`src/rtl/ctrl_pkg.sv`:
```
// ctrl_pkg: shared definitions for the multicycle MIPS-subset controller.
// Holds the state encodings, opcode/funct constants, ALU operation codes,
// datapath mux select constants, the instruction class enum produced by
// ctrl_decode and the packed bundle of control outputs.
package ctrl_pkg;

    // FSM state encodings (5 bits, exported on state_dbg). RESET is zero so
    // that state_dbg also reads zero while reset is held.
    localparam logic [4:0] S_RESET      = 5'd0;
    localparam logic [4:0] S_FETCH      = 5'd1;
    localparam logic [4:0] S_FETCH_WAIT = 5'd2;
    localparam logic [4:0] S_DECODE     = 5'd3;
    localparam logic [4:0] S_EXEC_R     = 5'd4;
    localparam logic [4:0] S_WB_R       = 5'd5;
    localparam logic [4:0] S_ADDI_EX    = 5'd6;
    localparam logic [4:0] S_ADDI_WB    = 5'd7;
    localparam logic [4:0] S_ADDR       = 5'd8;
    localparam logic [4:0] S_SW_MEM     = 5'd9;
    localparam logic [4:0] S_LW_MEM     = 5'd10;
    localparam logic [4:0] S_LW_WAIT    = 5'd11;
    localparam logic [4:0] S_LW_WB      = 5'd12;
    localparam logic [4:0] S_BRANCH     = 5'd13;
    localparam logic [4:0] S_JUMP       = 5'd14;
    localparam logic [4:0] S_BAD_OP     = 5'd15;

    // Opcodes (IR[31:26])
    localparam logic [5:0] OP_RTYPE = 6'h00;
    localparam logic [5:0] OP_J     = 6'h02;
    localparam logic [5:0] OP_BEQ   = 6'h04;
    localparam logic [5:0] OP_BNE   = 6'h05;
    localparam logic [5:0] OP_ADDI  = 6'h08;
    localparam logic [5:0] OP_LW    = 6'h23;
    localparam logic [5:0] OP_SW    = 6'h2B;

    // R-type function codes (IR[5:0])
    localparam logic [5:0] FN_ADD = 6'h20;
    localparam logic [5:0] FN_SUB = 6'h22;
    localparam logic [5:0] FN_AND = 6'h24;

    // ula32 operation codes
    localparam logic [2:0] ALU_PASS = 3'b000;
    localparam logic [2:0] ALU_ADD  = 3'b001;
    localparam logic [2:0] ALU_SUB  = 3'b010;
    localparam logic [2:0] ALU_AND  = 3'b011;
    localparam logic [2:0] ALU_CMP  = 3'b111;

    // alu_src_b selects
    localparam logic [1:0] SRCB_B      = 2'd0;
    localparam logic [1:0] SRCB_FOUR   = 2'd1;
    localparam logic [1:0] SRCB_IMM    = 2'd2;
    localparam logic [1:0] SRCB_IMM_SH = 2'd3;

    // pc_src selects
    localparam logic [1:0] PCSRC_ALU    = 2'd0;
    localparam logic [1:0] PCSRC_ALUOUT = 2'd1;
    localparam logic [1:0] PCSRC_JUMP   = 2'd2;

    // reg_dst selects
    localparam logic [1:0] REGDST_RT = 2'd0;
    localparam logic [1:0] REGDST_RD = 2'd1;
    localparam logic [1:0] REGDST_SP = 2'd2;

    // mem_to_reg selects
    localparam logic [1:0] M2R_ALUOUT  = 2'd0;
    localparam logic [1:0] M2R_MDR     = 2'd1;
    localparam logic [1:0] M2R_SP_INIT = 2'd2;

    typedef enum logic [3:0] {
        CL_R_ADD,
        CL_R_SUB,
        CL_R_AND,
        CL_ADDI,
        CL_LW,
        CL_SW,
        CL_BEQ,
        CL_BNE,
        CL_J,
        CL_ILLEGAL
    } instr_class_t;

    // All controller outputs except state_dbg, so they can be defaulted and
    // forced to zero as one unit.
    typedef struct packed {
        logic       pc_write;
        logic       mem_write;
        logic       ir_write;
        logic       reg_write;
        logic       ab_write;
        logic       aluout_write;
        logic       mdr_write;
        logic       mem_addr_src;
        logic       alu_src_a;
        logic [1:0] alu_src_b;
        logic [2:0] alu_op;
        logic [1:0] pc_src;
        logic [1:0] reg_dst;
        logic [1:0] mem_to_reg;
        logic       exc_ovf;
        logic       exc_opcode;
    } ctrl_t;

endpackage

```
`src/rtl/ctrl_decode.sv`:
```
// ctrl_decode: combinational instruction classifier.
// Ports:
//   opcode      in  IR[31:26]
//   funct       in  IR[5:0]
//   instr_class out class used by the FSM to pick its path
// Any opcode outside the supported subset, and any R-type funct other than
// add/sub/and, classifies as CL_ILLEGAL.
module ctrl_decode
    import ctrl_pkg::*;
(
    input  logic [5:0]   opcode,
    input  logic [5:0]   funct,
    output instr_class_t instr_class
);

    always_comb begin
        instr_class = CL_ILLEGAL;
        case (opcode)
            OP_RTYPE: begin
                case (funct)
                    FN_ADD:  instr_class = CL_R_ADD;
                    FN_SUB:  instr_class = CL_R_SUB;
                    FN_AND:  instr_class = CL_R_AND;
                    default: instr_class = CL_ILLEGAL;
                endcase
            end
            OP_ADDI: instr_class = CL_ADDI;
            OP_LW:   instr_class = CL_LW;
            OP_SW:   instr_class = CL_SW;
            OP_BEQ:  instr_class = CL_BEQ;
            OP_BNE:  instr_class = CL_BNE;
            OP_J:    instr_class = CL_J;
            default: instr_class = CL_ILLEGAL;
        endcase
    end

endmodule

```
`src/rtl/ctrl_multiciclo.sv`:
```
// ctrl_multiciclo: multicycle control FSM for the MIPS-subset datapath.
// Ports:
//   clock, reset          rising-edge clock, asynchronous active-high reset
//   opcode, funct         from the instruction register
//   alu_zero, alu_ovf     ula32 flags
//   *_write               datapath load enables
//   mem_addr_src, alu_src_a, alu_src_b, alu_op, pc_src, reg_dst, mem_to_reg
//                         datapath mux selects / ALU operation
//   exc_ovf, exc_opcode   one-cycle exception pulses
//   state_dbg             current state encoding
// SP_INIT / SP_REG are the value and register the datapath uses when
// mem_to_reg / reg_dst select the stack-pointer init path in RESET.
module ctrl_multiciclo
    import ctrl_pkg::*;
#(
    parameter int SP_INIT = 227,
    parameter int SP_REG  = 29
) (
    input  logic       clock,
    input  logic       reset,
    input  logic [5:0] opcode,
    input  logic [5:0] funct,
    input  logic       alu_zero,
    input  logic       alu_ovf,
    output logic       pc_write,
    output logic       mem_write,
    output logic       ir_write,
    output logic       reg_write,
    output logic       ab_write,
    output logic       aluout_write,
    output logic       mdr_write,
    output logic       mem_addr_src,
    output logic       alu_src_a,
    output logic [1:0] alu_src_b,
    output logic [2:0] alu_op,
    output logic [1:0] pc_src,
    output logic [1:0] reg_dst,
    output logic [1:0] mem_to_reg,
    output logic       exc_ovf,
    output logic       exc_opcode,
    output logic [4:0] state_dbg
);

    if (SP_REG < 0 || SP_REG > 31 || SP_INIT < 0) begin : g_bad_params
        $error("ctrl_multiciclo: SP_REG must be 0..31 and SP_INIT non-negative");
    end

    logic [4:0]   state_reg;
    logic [4:0]   state_next;
    logic         ovf_q;
    instr_class_t instr_class;
    ctrl_t        ctrl;

    ctrl_decode u_decode (
        .opcode      (opcode),
        .funct       (funct),
        .instr_class (instr_class)
    );

    always_ff @(posedge clock or posedge reset) begin
        if (reset) begin
            state_reg <= S_RESET;
            ovf_q     <= 1'b0;
        end else begin
            state_reg <= state_next;
            // Overflow is only meaningful for add/sub; and always clears it
            // so a stale flag can never suppress its write-back.
            if (state_reg == S_EXEC_R) begin
                ovf_q <= alu_ovf && (instr_class == CL_R_ADD || instr_class == CL_R_SUB);
            end else if (state_reg == S_ADDI_EX) begin
                ovf_q <= alu_ovf;
            end
        end
    end

    always_comb begin
        ctrl       = '0;
        state_next = state_reg;
        case (state_reg)
            S_RESET: begin
                ctrl.reg_dst    = REGDST_SP;
                ctrl.mem_to_reg = M2R_SP_INIT;
                ctrl.reg_write  = 1'b1;
                state_next      = S_FETCH;
            end
            S_FETCH: begin
                // Present PC to memory; data arrives next cycle.
                state_next = S_FETCH_WAIT;
            end
            S_FETCH_WAIT: begin
                ctrl.ir_write  = 1'b1;
                ctrl.alu_src_a = 1'b1;
                ctrl.alu_src_b = SRCB_FOUR;
                ctrl.alu_op    = ALU_ADD;
                ctrl.pc_src    = PCSRC_ALU;
                ctrl.pc_write  = 1'b1;
                state_next     = S_DECODE;
            end
            S_DECODE: begin
                // Speculatively compute the branch target into ALUOut.
                ctrl.ab_write     = 1'b1;
                ctrl.alu_src_a    = 1'b1;
                ctrl.alu_src_b    = SRCB_IMM_SH;
                ctrl.alu_op       = ALU_ADD;
                ctrl.aluout_write = 1'b1;
                case (instr_class)
                    CL_R_ADD, CL_R_SUB, CL_R_AND: state_next = S_EXEC_R;
                    CL_ADDI:                      state_next = S_ADDI_EX;
                    CL_LW, CL_SW:                 state_next = S_ADDR;
                    CL_BEQ, CL_BNE:               state_next = S_BRANCH;
                    CL_J:                         state_next = S_JUMP;
                    default:                      state_next = S_BAD_OP;
                endcase
            end
            S_EXEC_R: begin
                ctrl.alu_src_b    = SRCB_B;
                ctrl.aluout_write = 1'b1;
                case (instr_class)
                    CL_R_SUB: ctrl.alu_op = ALU_SUB;
                    CL_R_AND: ctrl.alu_op = ALU_AND;
                    default:  ctrl.alu_op = ALU_ADD;
                endcase
                state_next = S_WB_R;
            end
            S_WB_R: begin
                ctrl.reg_dst    = REGDST_RD;
                ctrl.mem_to_reg = M2R_ALUOUT;
                ctrl.reg_write  = !ovf_q;
                ctrl.exc_ovf    = ovf_q;
                state_next      = S_FETCH;
            end
            S_ADDI_EX: begin
                ctrl.alu_src_b    = SRCB_IMM;
                ctrl.alu_op       = ALU_ADD;
                ctrl.aluout_write = 1'b1;
                state_next        = S_ADDI_WB;
            end
            S_ADDI_WB: begin
                ctrl.reg_dst    = REGDST_RT;
                ctrl.mem_to_reg = M2R_ALUOUT;
                ctrl.reg_write  = !ovf_q;
                ctrl.exc_ovf    = ovf_q;
                state_next      = S_FETCH;
            end
            S_ADDR: begin
                ctrl.alu_src_b    = SRCB_IMM;
                ctrl.alu_op       = ALU_ADD;
                ctrl.aluout_write = 1'b1;
                state_next        = (instr_class == CL_LW) ? S_LW_MEM : S_SW_MEM;
            end
            S_SW_MEM: begin
                ctrl.mem_addr_src = 1'b1;
                ctrl.mem_write    = 1'b1;
                state_next        = S_FETCH;
            end
            S_LW_MEM: begin
                ctrl.mem_addr_src = 1'b1;
                state_next        = S_LW_WAIT;
            end
            S_LW_WAIT: begin
                // Address held for the second cycle while MDR captures data.
                ctrl.mem_addr_src = 1'b1;
                ctrl.mdr_write    = 1'b1;
                state_next        = S_LW_WB;
            end
            S_LW_WB: begin
                ctrl.reg_dst    = REGDST_RT;
                ctrl.mem_to_reg = M2R_MDR;
                ctrl.reg_write  = 1'b1;
                state_next      = S_FETCH;
            end
            S_BRANCH: begin
                ctrl.alu_src_b = SRCB_B;
                ctrl.alu_op    = ALU_SUB;
                ctrl.pc_src    = PCSRC_ALUOUT;
                ctrl.pc_write  = (instr_class == CL_BNE) ? !alu_zero : alu_zero;
                state_next     = S_FETCH;
            end
            S_JUMP: begin
                ctrl.pc_src   = PCSRC_JUMP;
                ctrl.pc_write = 1'b1;
                state_next    = S_FETCH;
            end
            S_BAD_OP: begin
                // PC was already advanced in FETCH_WAIT; just flag and move on.
                ctrl.exc_opcode = 1'b1;
                state_next      = S_FETCH;
            end
            default: begin
                state_next = S_FETCH;
            end
        endcase
    end

    // Reset is asynchronous, so the outputs are forced low combinationally
    // for as long as it is held (RESET's reg_write must not fire early).
    ctrl_t ctrl_out;
    assign ctrl_out = reset ? '0 : ctrl;

    assign pc_write     = ctrl_out.pc_write;
    assign mem_write    = ctrl_out.mem_write;
    assign ir_write     = ctrl_out.ir_write;
    assign reg_write    = ctrl_out.reg_write;
    assign ab_write     = ctrl_out.ab_write;
    assign aluout_write = ctrl_out.aluout_write;
    assign mdr_write    = ctrl_out.mdr_write;
    assign mem_addr_src = ctrl_out.mem_addr_src;
    assign alu_src_a    = ctrl_out.alu_src_a;
    assign alu_src_b    = ctrl_out.alu_src_b;
    assign alu_op       = ctrl_out.alu_op;
    assign pc_src       = ctrl_out.pc_src;
    assign reg_dst      = ctrl_out.reg_dst;
    assign mem_to_reg   = ctrl_out.mem_to_reg;
    assign exc_ovf      = ctrl_out.exc_ovf;
    assign exc_opcode   = ctrl_out.exc_opcode;
    assign state_dbg    = state_reg;

endmodule

```
`config.mk`:
```
export PLATFORM = ihp-sg13g2
export DESIGN_NAME = ctrl_multiciclo
export DESIGN_NICKNAME = d
export VERILOG_FILES = /design/src/rtl/ctrl_pkg.sv /design/src/rtl/ctrl_decode.sv /design/src/rtl/ctrl_multiciclo.sv
export SDC_FILE = /design/constraint.sdc
export NUM_CORES = 1
export LEC_CHECK = 0
export BUFFER_PORTS_ARGS = -buffer_cell sg13g2_buf_4
export CAP_MARGIN = 20
export CORE_AREA = 24 24 87 90
export DETAILED_ROUTE_END_ITERATION = 8
export DIE_AREA = 0 0 111 114
export PLACE_DENSITY = 0.67
export SYNTH_ARGS = -nofsm -noshare
export SYNTH_HDL_FRONTEND = slang
export SYNTH_HIERARCHICAL = 1
export SYNTH_SLANG_ARGS = --single-unit
```
`constraint.sdc`:
```
create_clock -name clock -period 2.6 [get_ports clock]
set_clock_uncertainty 0.2 [all_clocks]
set_input_delay 0.78 -clock clock [delete_from_list [all_inputs] [get_ports clock]]
set_output_delay 0.78 -clock clock [all_outputs]
set_load 0.01 [all_outputs]
```
[After elaboration in Yosys (flattened, before gate mapping)]
Memories as Yosys holds them, arrays and structs flattened.
Index checks and enable logic that the tools add are counted.
Operators by class
  $add $sub $neg: 0
  div/mod/pow operators: 0
  bitwise gates (word level): 0
  shifts and indexed selects: 0
  equality and inequality tests: 28
  reduce and logical (&&, ||, !) cells: 15
  multipliers: 0
  mux-type cells: 23
  $lt $le $gt $ge: 0
Operators with widths (number)
  $eq A5 B4 Y1 const B: 8
  $pmux W5 S8: 1
  $eq A6 B6 Y1 const B: 5
  $pmux W4 S7: 1
  $pmux W5 S5: 1
  $pmux W4 S3: 2
  $mux W22: 1
  $eq A5 B3 Y1 const B: 4
  $eq A6 B3 Y1 const B: 2
  $mux W1: 12
  $eq A5 B2 Y1 const B: 2
  $reduce_or A2 Y1: 5
  $eq A4 B3 Y1 const B: 2
  $pmux W2 S2: 2
  $eq A6 B2 Y1 const B: 1
  $eq A6 B4 Y1 const B: 1
  $logic_not A6 Y1: 1
  $eq A5 B1 Y1 const B: 1
  $logic_not A5 Y1: 1
  $eq A4 B1 Y1 const B: 1
  $eq A4 B2 Y1 const B: 1
  $logic_not A4 Y1: 1
  $pmux W1 S2: 2
  $reduce_or A4 Y1: 1
  6 further kinds: 7
Word-level totals
  memory bits (writable): 0
  latch bits: 0
  memories kept: 1
  input bits: 16
  bits in read-only memories: 64
  output and inout bits: 27
  flip-flop bits (word level): 6
Memories
  (name not given): words 16, bits a word 4, read ports 1, clocked after Yosys merged registers in 0, write ports 0, line ctrl_multiciclo.sv:106  | case (instr_class)

[Longest topological paths before layout]
Gate-level depths: netlist of run 1.
  depth after elaboration: 7
  depth in mapped cells: 8
  depth with buffers taken out: 8

[By module]
The synthesis of run 1 kept the hierarchy.
Modules (own cells, without submodules)
  ctrl_multiciclo: sequential area each 244.9 µm², area an instance 1090.4 µm², times used 1, cells each 90
  ctrl_decode: sequential area each 0.0 µm², area an instance 339.3 µm², times used 1, cells each 34

[Least setup slack after synthesis of run 1]
No wires, ideal clock.
  kind: input -> output
  start point: input funct[0]
  end point: output pc_write
  data required time: 1620 ps
  buffers on the path: 0
  path slack: -123 ps
  cell stages on the path: 8
  data arrival time: 1743 ps
  cell sequence: nand2b_1 -> nor4_2 -> a21o_1 -> nand3b_1 -> nand2b_2 -> nor2_1 -> xor2_1 -> a21o_1
On the way
  word-level cells in the longest chain between the ends: 7
  elaborated cells between the ends (all ways): 9
  classes of those cells: 4 x eq/ne; 5 x mux
Ends and longest elaborated chain
  start, declared: line ctrl_multiciclo.sv:22  | input logic [5:0] funct,
  $eq A6 B6 Y1: line ctrl_decode.sv:20  | case (funct)
  $pmux W4 S3 (*): line ctrl_decode.sv:20
  $pmux W4 S7 (*): line ctrl_decode.sv:18  | case (opcode)
  net instr_class[3]: line ctrl_multiciclo.sv:51  | instr_class_t instr_class;
  $eq A4 B3 Y1 (*): line ctrl_multiciclo.sv:176  | ctrl.pc_write = (instr_class == CL_BNE) ? !alu_zero : alu_zero;
  $mux W1 (*): line ctrl_multiciclo.sv:176
  $pmux W1 S2 (*): line ctrl_multiciclo.sv:79  | case (state_reg)
  $mux W22 (*): line ctrl_multiciclo.sv:198  | assign ctrl_out = reset ? '0 : ctrl;
  end, declared: line ctrl_multiciclo.sv:25  | output logic pc_write,
Mark *: on every way through the listed nets, which the timed path passes. The rest lies on a longest branch.

[Worst setup path after layout of run 1]
  start point: input funct[0]
  end point: output alu_op[0]
On the way
  word-level cells in the longest chain between the ends: 7
  elaborated cells between the ends (all ways): 10
  classes of those cells: 5 x eq/ne; 5 x mux
Ends and longest elaborated chain
  $eq A6 B6 Y1: line ctrl_decode.sv:20
  $pmux W4 S3 (*): line ctrl_decode.sv:20
  $pmux W4 S7 (*): line ctrl_decode.sv:18
  net instr_class[3]: line ctrl_multiciclo.sv:51
  $eq A4 B2 Y1 or $eq A4 B1 Y1 (tied branches): line ctrl_multiciclo.sv:118  | case (instr_class)
  $pmux W2 S2 (*): line ctrl_multiciclo.sv:118
  $pmux W5 S5 (*): line ctrl_multiciclo.sv:79
  $mux W22 (*): line ctrl_multiciclo.sv:198
  end, declared: line ctrl_multiciclo.sv:35  | output logic [2:0] alu_op,
Marks and branches as above.

==> results of run 1 <==
[registers in the layout, indices dropped and copies added, names as in the netlist]
name	flops
state_dbg	4
ovf_q	1
[kinds of logic (layout without fill, tap and decap cells)]
family	after synthesis	after routing	synth area share [%]
AND/OR/NAND/NOR	71	71	50.38
flip-flops	5	5	17.13
AO/OA/AOI/OAI	27	27	19.79
buffers and inverters	18	94	10.15
XOR/XNOR	2	2	2.031
other	1	2	0.5077
[cell usage in the layout (no fill, tap or decap), types with 3 or more instances in the layout]
| master | netlist | routed |
|---|---|---|
| buf_2 | 1 | 7 |
| nand2b_2 | 5 | 6 |
| nand2_1 | 10 | 10 |
| dfrbpq_1 | 5 | 5 |
| a22oi_1 | 3 | 3 |
| nor4_2 | 3 | 4 |
| nor2_1 | 12 | 11 |
| inv_1 | 8 | 9 |
| buf_1 | 4 | 35 |
| a21o_1 | 6 | 5 |
| nor2_2 | 2 | 3 |
| buf_4 | 1 | 38 |
| nand4_1 | 3 | 3 |
| nor2b_1 | 5 | 5 |
| a21oi_1 | 5 | 5 |
| nand2b_1 | 6 | 5 |
| o21ai_1 | 11 | 11 |
| nor3_1 | 9 | 9 |
| nand3_1 | 4 | 4 |
[power by group]
part | internal (mW) | switching [mW] | total [mW]
sequential | 0.153 | 0.0264 | 0.180
clock | 0.0237 | 0.0189 | 0.0427
combinational | 0.196 | 0.212 | 0.408
[through the flow]
step,instances,worst slack [ns],hold slack (ns)
floorplan,125,-0.1228,0.07595
finish,201,-0.2540,0.1452
detailed placement,190,-0.2705,0.1372
global route,201,-0.3578,0.1741
CTS,198,-0.2711,0.1481
global placement,190,-0.2313,0.1246
[worst min-delay path: cells and delay by family (launching register included)]
kind	cells	cell delay (ns)
compound gates	2	0.11
flops	1	0.20
[worst min-delay path by stage]
stage                      from  endpoint  slack (ns)
after detailed placement  ovf_q     ovf_q        0.14
after CTS                 ovf_q     ovf_q        0.15
after floorplan           ovf_q     ovf_q        0.08
final                     ovf_q     ovf_q        0.15
after global placement    ovf_q     ovf_q        0.12
after global routing      ovf_q     ovf_q        0.17
[cell type report]
cell class | count | area [sq um] | share of cell area [%]
inverter | 11 | 68.95 | 2.992
timing repair buffer | 79 | 889.1 | 38.58
tie | 2 | 14.52 | 0.6299
clock buffer | 3 | 27.22 | 1.181
clock inverter | 1 | 5.443 | 0.2362
multi-input combinational | 100 | 1054 | 45.75
sequential | 5 | 244.9 | 10.63
[metal layers]
layer / part of all wire (%) / vias to the layer above
Metal1: - / 578
Metal2: 63 / 509
Metal3: 35 / 20
Metal4: 1.2 / 0
Metal5: 0 / -
[what timing repair did]
action / in CTS / in global routing
endpoints found under the setup margin: 3 / 3
pin swaps: 8 / 9
gates resized for setup: 3 / 5
gates cloned: 0 / 0
setup buffers: 4 / 4
==> run_results.csv, run 1 <==
group,metric,value,unit
outcome,status,"finished, violations left",
outcome,violations,"negative setup slack",
floorplanning,tap_cells,0,
worst_setup_path,endpoint_kind,"output port",
yosys,yosysUniqueCellTypes,34,
yosys,postSynthCellCount,124,
clock_tree,cts.reportedPaths.clkPinSlew,0.04,ns
timing,tightest_slew,0.1915,ns
global_routing,use_metal3,5.968,%
worst_hold_path,hold-path-cell-count,2,
route,drt_wl_total,4565,microns
route,ant_nets,0,
clock_tree,ctsHoldBuffers,0,
timing,drv_fanout,0,
finish,layout.nets,218,
timing,finalHoldViolCount,0,
worst_setup_path,path_cells,"buf_8 > nand2b_2 > nor4_2 > a21o_1 > nand3b_1 > buf_2 > nor3_2 > nand3_1 > a221oi_1 > nor2_1 > buf_4",
finish,area_delta_synth_final,61.17,%
timing,finalSetupTns,-0.7278,ns
finish,nFillCells,226,
floorplanning,die_w,111,microns
clock_tree,clk_latency,0.14,ns
placed_design,place_area,2177,sq um
clock_tree,root_buffer,"buf_2",
global_routing,grt_overflow,0,
power_and_ir_drop,ir_drop,0.004303,V
worst_setup_path,crit_slowest_cell,"a21o_1",
route,metal4_wirelength,53,microns
worst_setup_path,worstSetupPathDepth,11,
yosys,ys_seq_area_share,17.13,%
worst_setup_path,max_stage_delay,0.14,ns
yosys,synth_most_common_cell,"nor2_1",
timing,fin_crit,2.854,ns
worst_setup_path,regToRegStartpoint,"state_dbg[1]",
placed_design,dpl.hpwl,3828,microns
yosys,synth_common_cells,"nor2_1 (12), o21ai_1 (11), nand2_1 (10), nor3_1 (9), inv_1 (8)",
floorplanning,dieArea,12650,sq um
worst_setup_path,crit_path_end,"alu_op[0]",
global_routing,grt_max_degree,9,
worst_setup_path,worstPathArrival,1.87,ns
global_routing,grt_pass1_wl,7027,microns
finish,finish.utilization,60.59,%
yosys,synth_top_area_cell,"dfrbpq_1",
worst_setup_path,critical_path_buf_inv_count,3,
placed_design,gp_congestion,0.5371,
global_routing,top_usage_layer,"Metal2",
route,wl_per_cell,22.71,microns
timing,maxSlewHeadroom,92.36,%
route,wl_metal3,1613,microns
power_and_ir_drop,finalPower,0.6307,mW
yosys,synthesis.area,1430,sq um
clock_tree,htreeDepth,1,
worst_setup_path,critical_path.top_delay_family,"simple AND/OR/NAND/NOR gates",
yosys,synth_top_area_share,17.13,%
worst_setup_path,path_class,"input pin to output port",
yosys,synth_area_leaders,"dfrbpq_1 (17%), o21ai_1 (7.0%), nor2_1 (6.1%)",
global_routing,antenna_found_initial,0,
floorplanning,core_area,3803,sq um
power_and_ir_drop,p_per_area,273.7,nW/um^2
finish,final_cell_area,2304,sq um
finish,diodes,0,
global_routing,grtUsageTotal,4.955,%
yosys,ys_seq_elements,5,
worst_setup_path,critPathMaxFanout,2,
route,dr.pass1.iters,4,
finish,drive_above_1_share,34.33,%
route,metal2Wirelength,2898,microns
yosys,ys.warnings.count,4,
floorplanning,initial_utilization,37.60,%
clock_tree,cts-buffers-inserted,3,
floorplanning,ios,43,
route,drc,0,
clock_tree,cts_tree,"built",
worst_setup_path,r2r_end,"state_dbg[0]",
worst_setup_path,cp.required,1.62,ns
global_routing,use_metal4,0,%
route,vias_per_cell,5.507,
yosys,synthFlopType,"dfrbpq_1",
clock_tree,cts_buffer_depth,2,
clock_tree,cts.sinks,5,
worst_setup_path,cp-startpoint,"funct[0]",
timing,grt_setup_unrepaired,"true",
timing,fin_crit_sh,109.8,%
worst_setup_path,reg2reg_slack,1.42,ns
route,drtIter0Drc,131,
global_routing,metal2_usage,15.16,%
run,maxCapViolations,0,
global_routing,grt_pass1_vias,1086,
worst_setup_path,start_kind,"input pin",
worst_setup_path,reg2regPathDepth,4,
floorplanning,dieHeight,114,microns
placed_design,port_buffers,40,
worst_hold_path,min_path_type,"flop to flop",
yosys,avgSynthCellArea,11.53,sq um
timing,setup-violations-final,3,
timing,finalWorstSetupSlack,-0.2540,ns
floorplanning,num_rows,16,
timing,max_freq,350.4,MHz
power_and_ir_drop,p_leak,108.1,nW
route,num_vias,1107,
timing,slew_violations,0,
Power figures use the tool's default switching activity.
==> inputs of run 2 (changes only) <==
BUFFER_PORTS_ARGS = unset   (was -buffer_cell sg13g2_buf_4)
DONT_BUFFER_PORTS = 1   (was unset)
PLACE_DENSITY = 0.53   (was 0.67)
==> run 2 against run 1 <==
The run still ends with negative setup slack unresolved; wire length decreased by 12%; clock power decreased by 1%; cell count decreased by 25%; worst setup slack improved by 0.061 ns; sequential share of layout area increased by 4.4 points; critical path depth decreased by 3; die area unchanged; non-clock buffer count decreased by 51; combinational power decreased by 32%; largest power group unchanged.
==> run_results.csv, run 2 (synthesized netlist as in run 1, its figures left out) <==
group,metric,value,unit
floorplanning,ios,43,
route,dr.pass1.iters,4,
route,vias_per_cell,5.973,
clock_tree,htreeDepth,1,
timing,finalWorstSetupSlack,-0.1930,ns
global_routing,antenna_found_initial,0,
worst_setup_path,start_kind,"input pin",
finish,diodes,0,
clock_tree,root_buffer,"buf_2",
timing,tightest_slew,0.3181,ns
floorplanning,core_area,3803,sq um
timing,fin_crit,2.793,ns
timing,slew_violations,0,
worst_setup_path,critPathMaxFanout,2,
placed_design,dpl.hpwl,3393,microns
run,maxCapViolations,0,
worst_setup_path,regToRegStartpoint,"state_dbg[3]",
timing,finalHoldViolCount,0,
timing,finalSetupTns,-0.5203,ns
route,drt_wl_total,3996,microns
worst_setup_path,worstPathArrival,1.81,ns
global_routing,grt_max_degree,11,
global_routing,grtUsageTotal,4.421,%
floorplanning,tap_cells,0,
worst_setup_path,cp.required,1.62,ns
route,ant_nets,0,
worst_hold_path,min_from,"ovf_q",
route,drc,0,
outcome,violations,"negative setup slack",
floorplanning,initial_utilization,37.60,%
timing,maxSlewHeadroom,87.32,%
global_routing,grt_pass1_vias,952,
clock_tree,cts_buffer_depth,2,
worst_hold_path,hold-path-cell-count,2,
finish,layout.nets,167,
worst_setup_path,reg2reg_slack,1.44,ns
finish,drive_above_1_share,19.33,%
finish,layout_commonest_cell,"buf_1",
clock_tree,cts-buffers-inserted,3,
timing,setup-violations-final,3,
worst_setup_path,max_stage_delay,0.20,ns
clock_tree,ctsHoldBuffers,0,
route,drtIter0Drc,58,
timing,grt_setup_unrepaired,"true",
floorplanning,die_w,111,microns
timing,fin_crit_sh,107.4,%
timing,drv_fanout,0,
worst_setup_path,r2r_end,"state_dbg[0]",
placed_design,place_area,1524,sq um
route,wl_metal3,1434,microns
worst_setup_path,path_cells,"nand2b_1 > nor4_2 > a21o_1 > nand3b_1 > nor3_2 > nand3_1 > a221oi_1 > nor2_2",
worst_setup_path,endpoint_kind,"output port",
clock_tree,cts.sinks,5,
global_routing,grt_pass1_wl,6242,microns
floorplanning,dieArea,12650,sq um
clock_tree,clk_latency,0.14,ns
clock_tree,cts.reportedPaths.clkPinSlew,0.04,ns
floorplanning,num_rows,16,
power_and_ir_drop,ir_drop,0.0007452,V
worst_hold_path,min_path_type,"flop to flop",
worst_setup_path,crit_slowest_cell,"a221oi_1",
power_and_ir_drop,p_per_area,311.4,nW/um^2
finish,final_cell_mix,"buf_1 (24), o21ai_1 (11), nand2_1 (10)",
finish,final_cell_area,1626,sq um
worst_setup_path,reg2regPathDepth,5,
route,metal2Wirelength,2474,microns
placed_design,port_buffers,0,
route,routed.top_layer,"Metal4",
finish,largest_reg_flops,4,
route,num_vias,896,
clock_tree,cts_tree,"built",
route,metal4_wirelength,86,microns
worst_hold_path,hold_end,"ovf_q",
timing,max_freq,358.0,MHz
power_and_ir_drop,p_leak,136.6,nW
outcome,status,"finished, violations left",
global_routing,grt_overflow,0,
route,wl_per_cell,26.64,microns
placed_design,gp_congestion,0.5443,
floorplanning,dieHeight,114,microns
worst_setup_path,path_class,"input pin to output port",
finish,area_delta_synth_final,13.71,%
-- run 2: cell types whose count changed in the layout (fill, tap and decap cells not counted), moves of 2 or more --
cell,before,now
buf_4,38,0
buf_8,2,0
buf_1,35,24
nor2_1,11,9
nor2_2,3,5
-- run 2: area by class of cell --
cell class	instances	area (sq um)
Inverter	11	68.95
Clock inverter	1	5.443
Fill cell	274	2177
Tie cell	2	14.52
Timing Repair Buffer	28	210.5
Multi-Input combinational cell	100	1054
Clock buffer	3	27.22
Sequential cell	5	244.9
-- run 2: timing repair --
action	CTS	global route
gates resized for setup	5	2
setup endpoints to repair	3	3
hold endpoints to repair	0	0
setup buffers	5	2
pin swaps	6	2
-- run 2: power by group --
group | switching, mW | total, mW | internal [mW]
clock | 0.0182 | 0.0421 | 0.0237
combinational | 0.170 | 0.276 | 0.106
sequential | 0.0349 | 0.188 | 0.153
total | 0.223 | 0.506 | 0.283
-- run 2: metal layers --
metal	track usage [%]	vias up
Metal1	-	476
Metal2	13.07	402
Metal3	5.655	18
Metal4	0	0
Metal5	0	-
-- run 2: how the worst max path moves through the flow --
stage / depth (start not counted) / endpoint / slack, ns / from
4_1_cts: 8 / alu_op[0] / -0.16 / funct[0]
5_1_grt: 9 / pc_write / -0.28 / funct[0]
2_1_floorplan: 8 / pc_write / -0.12 / funct[0]
6_report: 8 / alu_op[0] / -0.19 / funct[0]
3_3_place_gp: 8 / alu_op[0] / -0.14 / funct[0]
3_5_place_dp: 8 / alu_op[0] / -0.20 / funct[0]
-- run 2: critical path, delay by kind of cell --
| family | cells | cell delay (ns) |
|---|---|---|
| compound gates | 2 | 0.34 |
| simple gates | 6 | 0.69 |
-- run 2: metrics by stage --
step           util [%]  hold WS [ns]  setup slack [ns]  power [mW]  std cells
2_1_floorplan         -       0.07595           -0.1228      0.4095        125
3_3_place_gp      40.08        0.1192           -0.1410      0.4617        140
3_5_place_dp      40.08        0.1200           -0.1996      0.4655        140
4_1_cts           42.46        0.1310           -0.1633      0.5095        149
5_1_grt           42.75        0.1556           -0.2770      0.5542        150
6_report          42.75        0.1241           -0.1930      0.5062        150
==> inputs of run 3 (changes only) <==
SETUP_SLACK_MARGIN = 0.05   (was unset)
==> run 3 against run 2 <==
Largest power group unchanged; worst setup slack better by 0.052 ns; non-clock buffer count down 1; critical endpoint unchanged; largest cell class unchanged; worst hold slack better by 0.012 ns; via count up 3.8%; sequential share of layout area up 0.19 points; the flow still finishes with violations (negative setup slack); first-iteration DRC count down 8.6%; critical path depth unchanged; power about the same.
==> run_results.csv, run 3 (synthesized netlist as in run 1, its figures left out) <==
group,metric,value,unit
floorplanning,dieArea,12650,sq um
worst_setup_path,start_kind,"input pin",
clock_tree,htreeDepth,1,
finish,drive_above_1_share,18.12,%
worst_setup_path,critical_path.top_delay_family,"simple AND/OR/NAND/NOR gates",
clock_tree,root_buffer,"buf_2",
worst_setup_path,worstPathArrival,1.76,ns
clock_tree,cts.reportedPaths.clkPinSlew,0.03,ns
timing,slew_violations,0,
floorplanning,dieHeight,114,microns
finish,layout_commonest_cell,"buf_1",
global_routing,grt_pass1_vias,912,
floorplanning,initial_utilization,37.60,%
route,dr.pass1.iters,7,
finish,final_cells,149,
route,ant_nets,0,
finish,largest_reg_flops,4,
global_routing,grt_max_degree,11,
worst_hold_path,min_path_type,"flop to flop",
floorplanning,die_w,111,microns
timing,finalHoldViolCount,0,
worst_setup_path,crit_slowest_cell,"a221oi_1",
placed_design,gp_congestion,0.5407,
worst_setup_path,path_cells,"nand2b_1 > nor4_2 > a21o_1 > nand3b_1 > nor3_2 > nand3_1 > a221oi_1 > nor2_2",
timing,maxSlewHeadroom,87.30,%
worst_setup_path,cp.required,1.62,ns
route,num_vias,930,
finish,area_delta_synth_final,12.31,%
clock_tree,cts-buffers-inserted,3,
timing,drv_fanout,0,
global_routing,grt_overflow,0,
route,drc,0,
run,maxCapViolations,0,
floorplanning,core_area,3803,sq um
power_and_ir_drop,finalPower,0.5064,mW
route,drtIter0Drc,53,
outcome,status,"finished, violations left",
clock_tree,clk_latency,0.14,ns
worst_setup_path,endpoint_kind,"output port",
timing,fin_crit,2.741,ns
outcome,violations,"negative setup slack",
worst_setup_path,path_class,"input pin to output port",
route,drt_wl_total,3888,microns
worst_setup_path,max_stage_delay,0.17,ns
power_and_ir_drop,ir_drop,0.001309,V
power_and_ir_drop,p_leak,138.2,nW
placed_design,place_inst,140,
timing,whs,0.1357,ns
route,wl_per_cell,26.09,microns
floorplanning,ios,43,
clock_tree,cts_buffer_depth,2,
power_and_ir_drop,p_per_area,315.4,nW/um^2
placed_design,post-place-ws,-0.1722,ns
timing,fin_crit_sh,105.4,%
placed_design,dpl.hpwl,3307,microns
finish,layout.nets,166,
timing,finalWorstSetupSlack,-0.1410,ns
placed_design,port_buffers,0,
worst_setup_path,critPathMaxFanout,3,
finish,final_cell_mix,"buf_1 (24), o21ai_1 (11), nand2_1 (10)",
global_routing,antenna_found_initial,0,
finish,diodes,0,
global_routing,grtUsageTotal,4.289,%
timing,setup-violations-final,3,
route,vias_per_cell,6.242,
clock_tree,cts_tree,"built",
floorplanning,tap_cells,0,
timing,tightest_slew,0.3183,ns
floorplanning,num_rows,16,
clock_tree,cts.sinks,5,
finish,nFillCells,264,
timing,grt_setup_unrepaired,"true",
timing,max_freq,364.8,MHz
worst_setup_path,critical_path_buf_inv_count,0,
global_routing,grt_pass1_wl,6012,microns
run 3: cell types whose count changed in the layout (fill, tap and decap cells not counted), sizes merged:
cell	change
buf	-1
run 3: power breakdown:
part,internal [mW],total (mW),switching (mW)
logic,0.105,0.276,0.170
registers,0.153,0.189,0.0361
clock network,0.0237,0.0413,0.0175
run 3: final cells by class:
class | count | area, sq um | area share (%)
multi-input cells | 100 | 1043 | 64.97
clock buffers | 3 | 27.22 | 1.695
repair buffers | 27 | 201.4 | 12.54
tie cells | 2 | 14.52 | 0.9040
flip-flops and latches | 5 | 244.9 | 15.25
inverters | 11 | 68.95 | 4.294
clock inverters | 1 | 5.443 | 0.3390
run 3: worst paths after layout:
path                                   start           end  slack (ns)  cells after the start
worst min register to register         ovf_q         ovf_q        0.14                      2
max in group asynchronous              reset  state_dbg[1]        1.55                      1
worst max register to register  state_dbg[3]  state_dbg[0]        1.43                      5
worst max-delay path                funct[0]     alu_op[0]       -0.14                      8
min in group asynchronous              reset  state_dbg[3]        0.63                      1
worst min-delay path                   ovf_q         ovf_q        0.14                      2
run 3: stage by stage:
step / setup TNS, ns / cell area (sq um) / utilization (%)
floorplan: -0.1946 / 1437 / -
global placement: -0.3541 / 1522 / 40.03
detailed placement: -0.4465 / 1522 / 40.03
CTS: -0.3941 / 1597 / 41.98
global route: -0.7739 / 1606 / 42.22
finish: -0.4039 / 1606 / 42.22
run 3: layer usage:
| metal | routed length [microns] | vias to the layer above | GRT usage [%] |
|---|---|---|---|
| Metal5 | 1 | - | 0 |
| Metal4 | 74 | 2 | 0 |
| Metal3 | 1495 | 18 | 5.513 |
| Metal2 | 2316 | 436 | 12.65 |
| Metal1 | - | 474 | - |
run 3: worst reg2reg max path: cells and delay by family (launching register included):
family | cells | stage delay (ns)
AO/OA/AOI/OAI | 1 | 0.08
buffers and inverters | 2 | 0.26
flip-flops | 1 | 0.21
AND/OR/NAND/NOR | 2 | 0.31
run 3: what timing repair did:
action / in CTS / in global routing
resized for setup: 4 / 1
setup endpoints to repair: 3 / 3
gates cloned: 0 / 0
setup buffers: 4 / 1
pin swaps: 1 / 1
hold buffers: 0 / 0
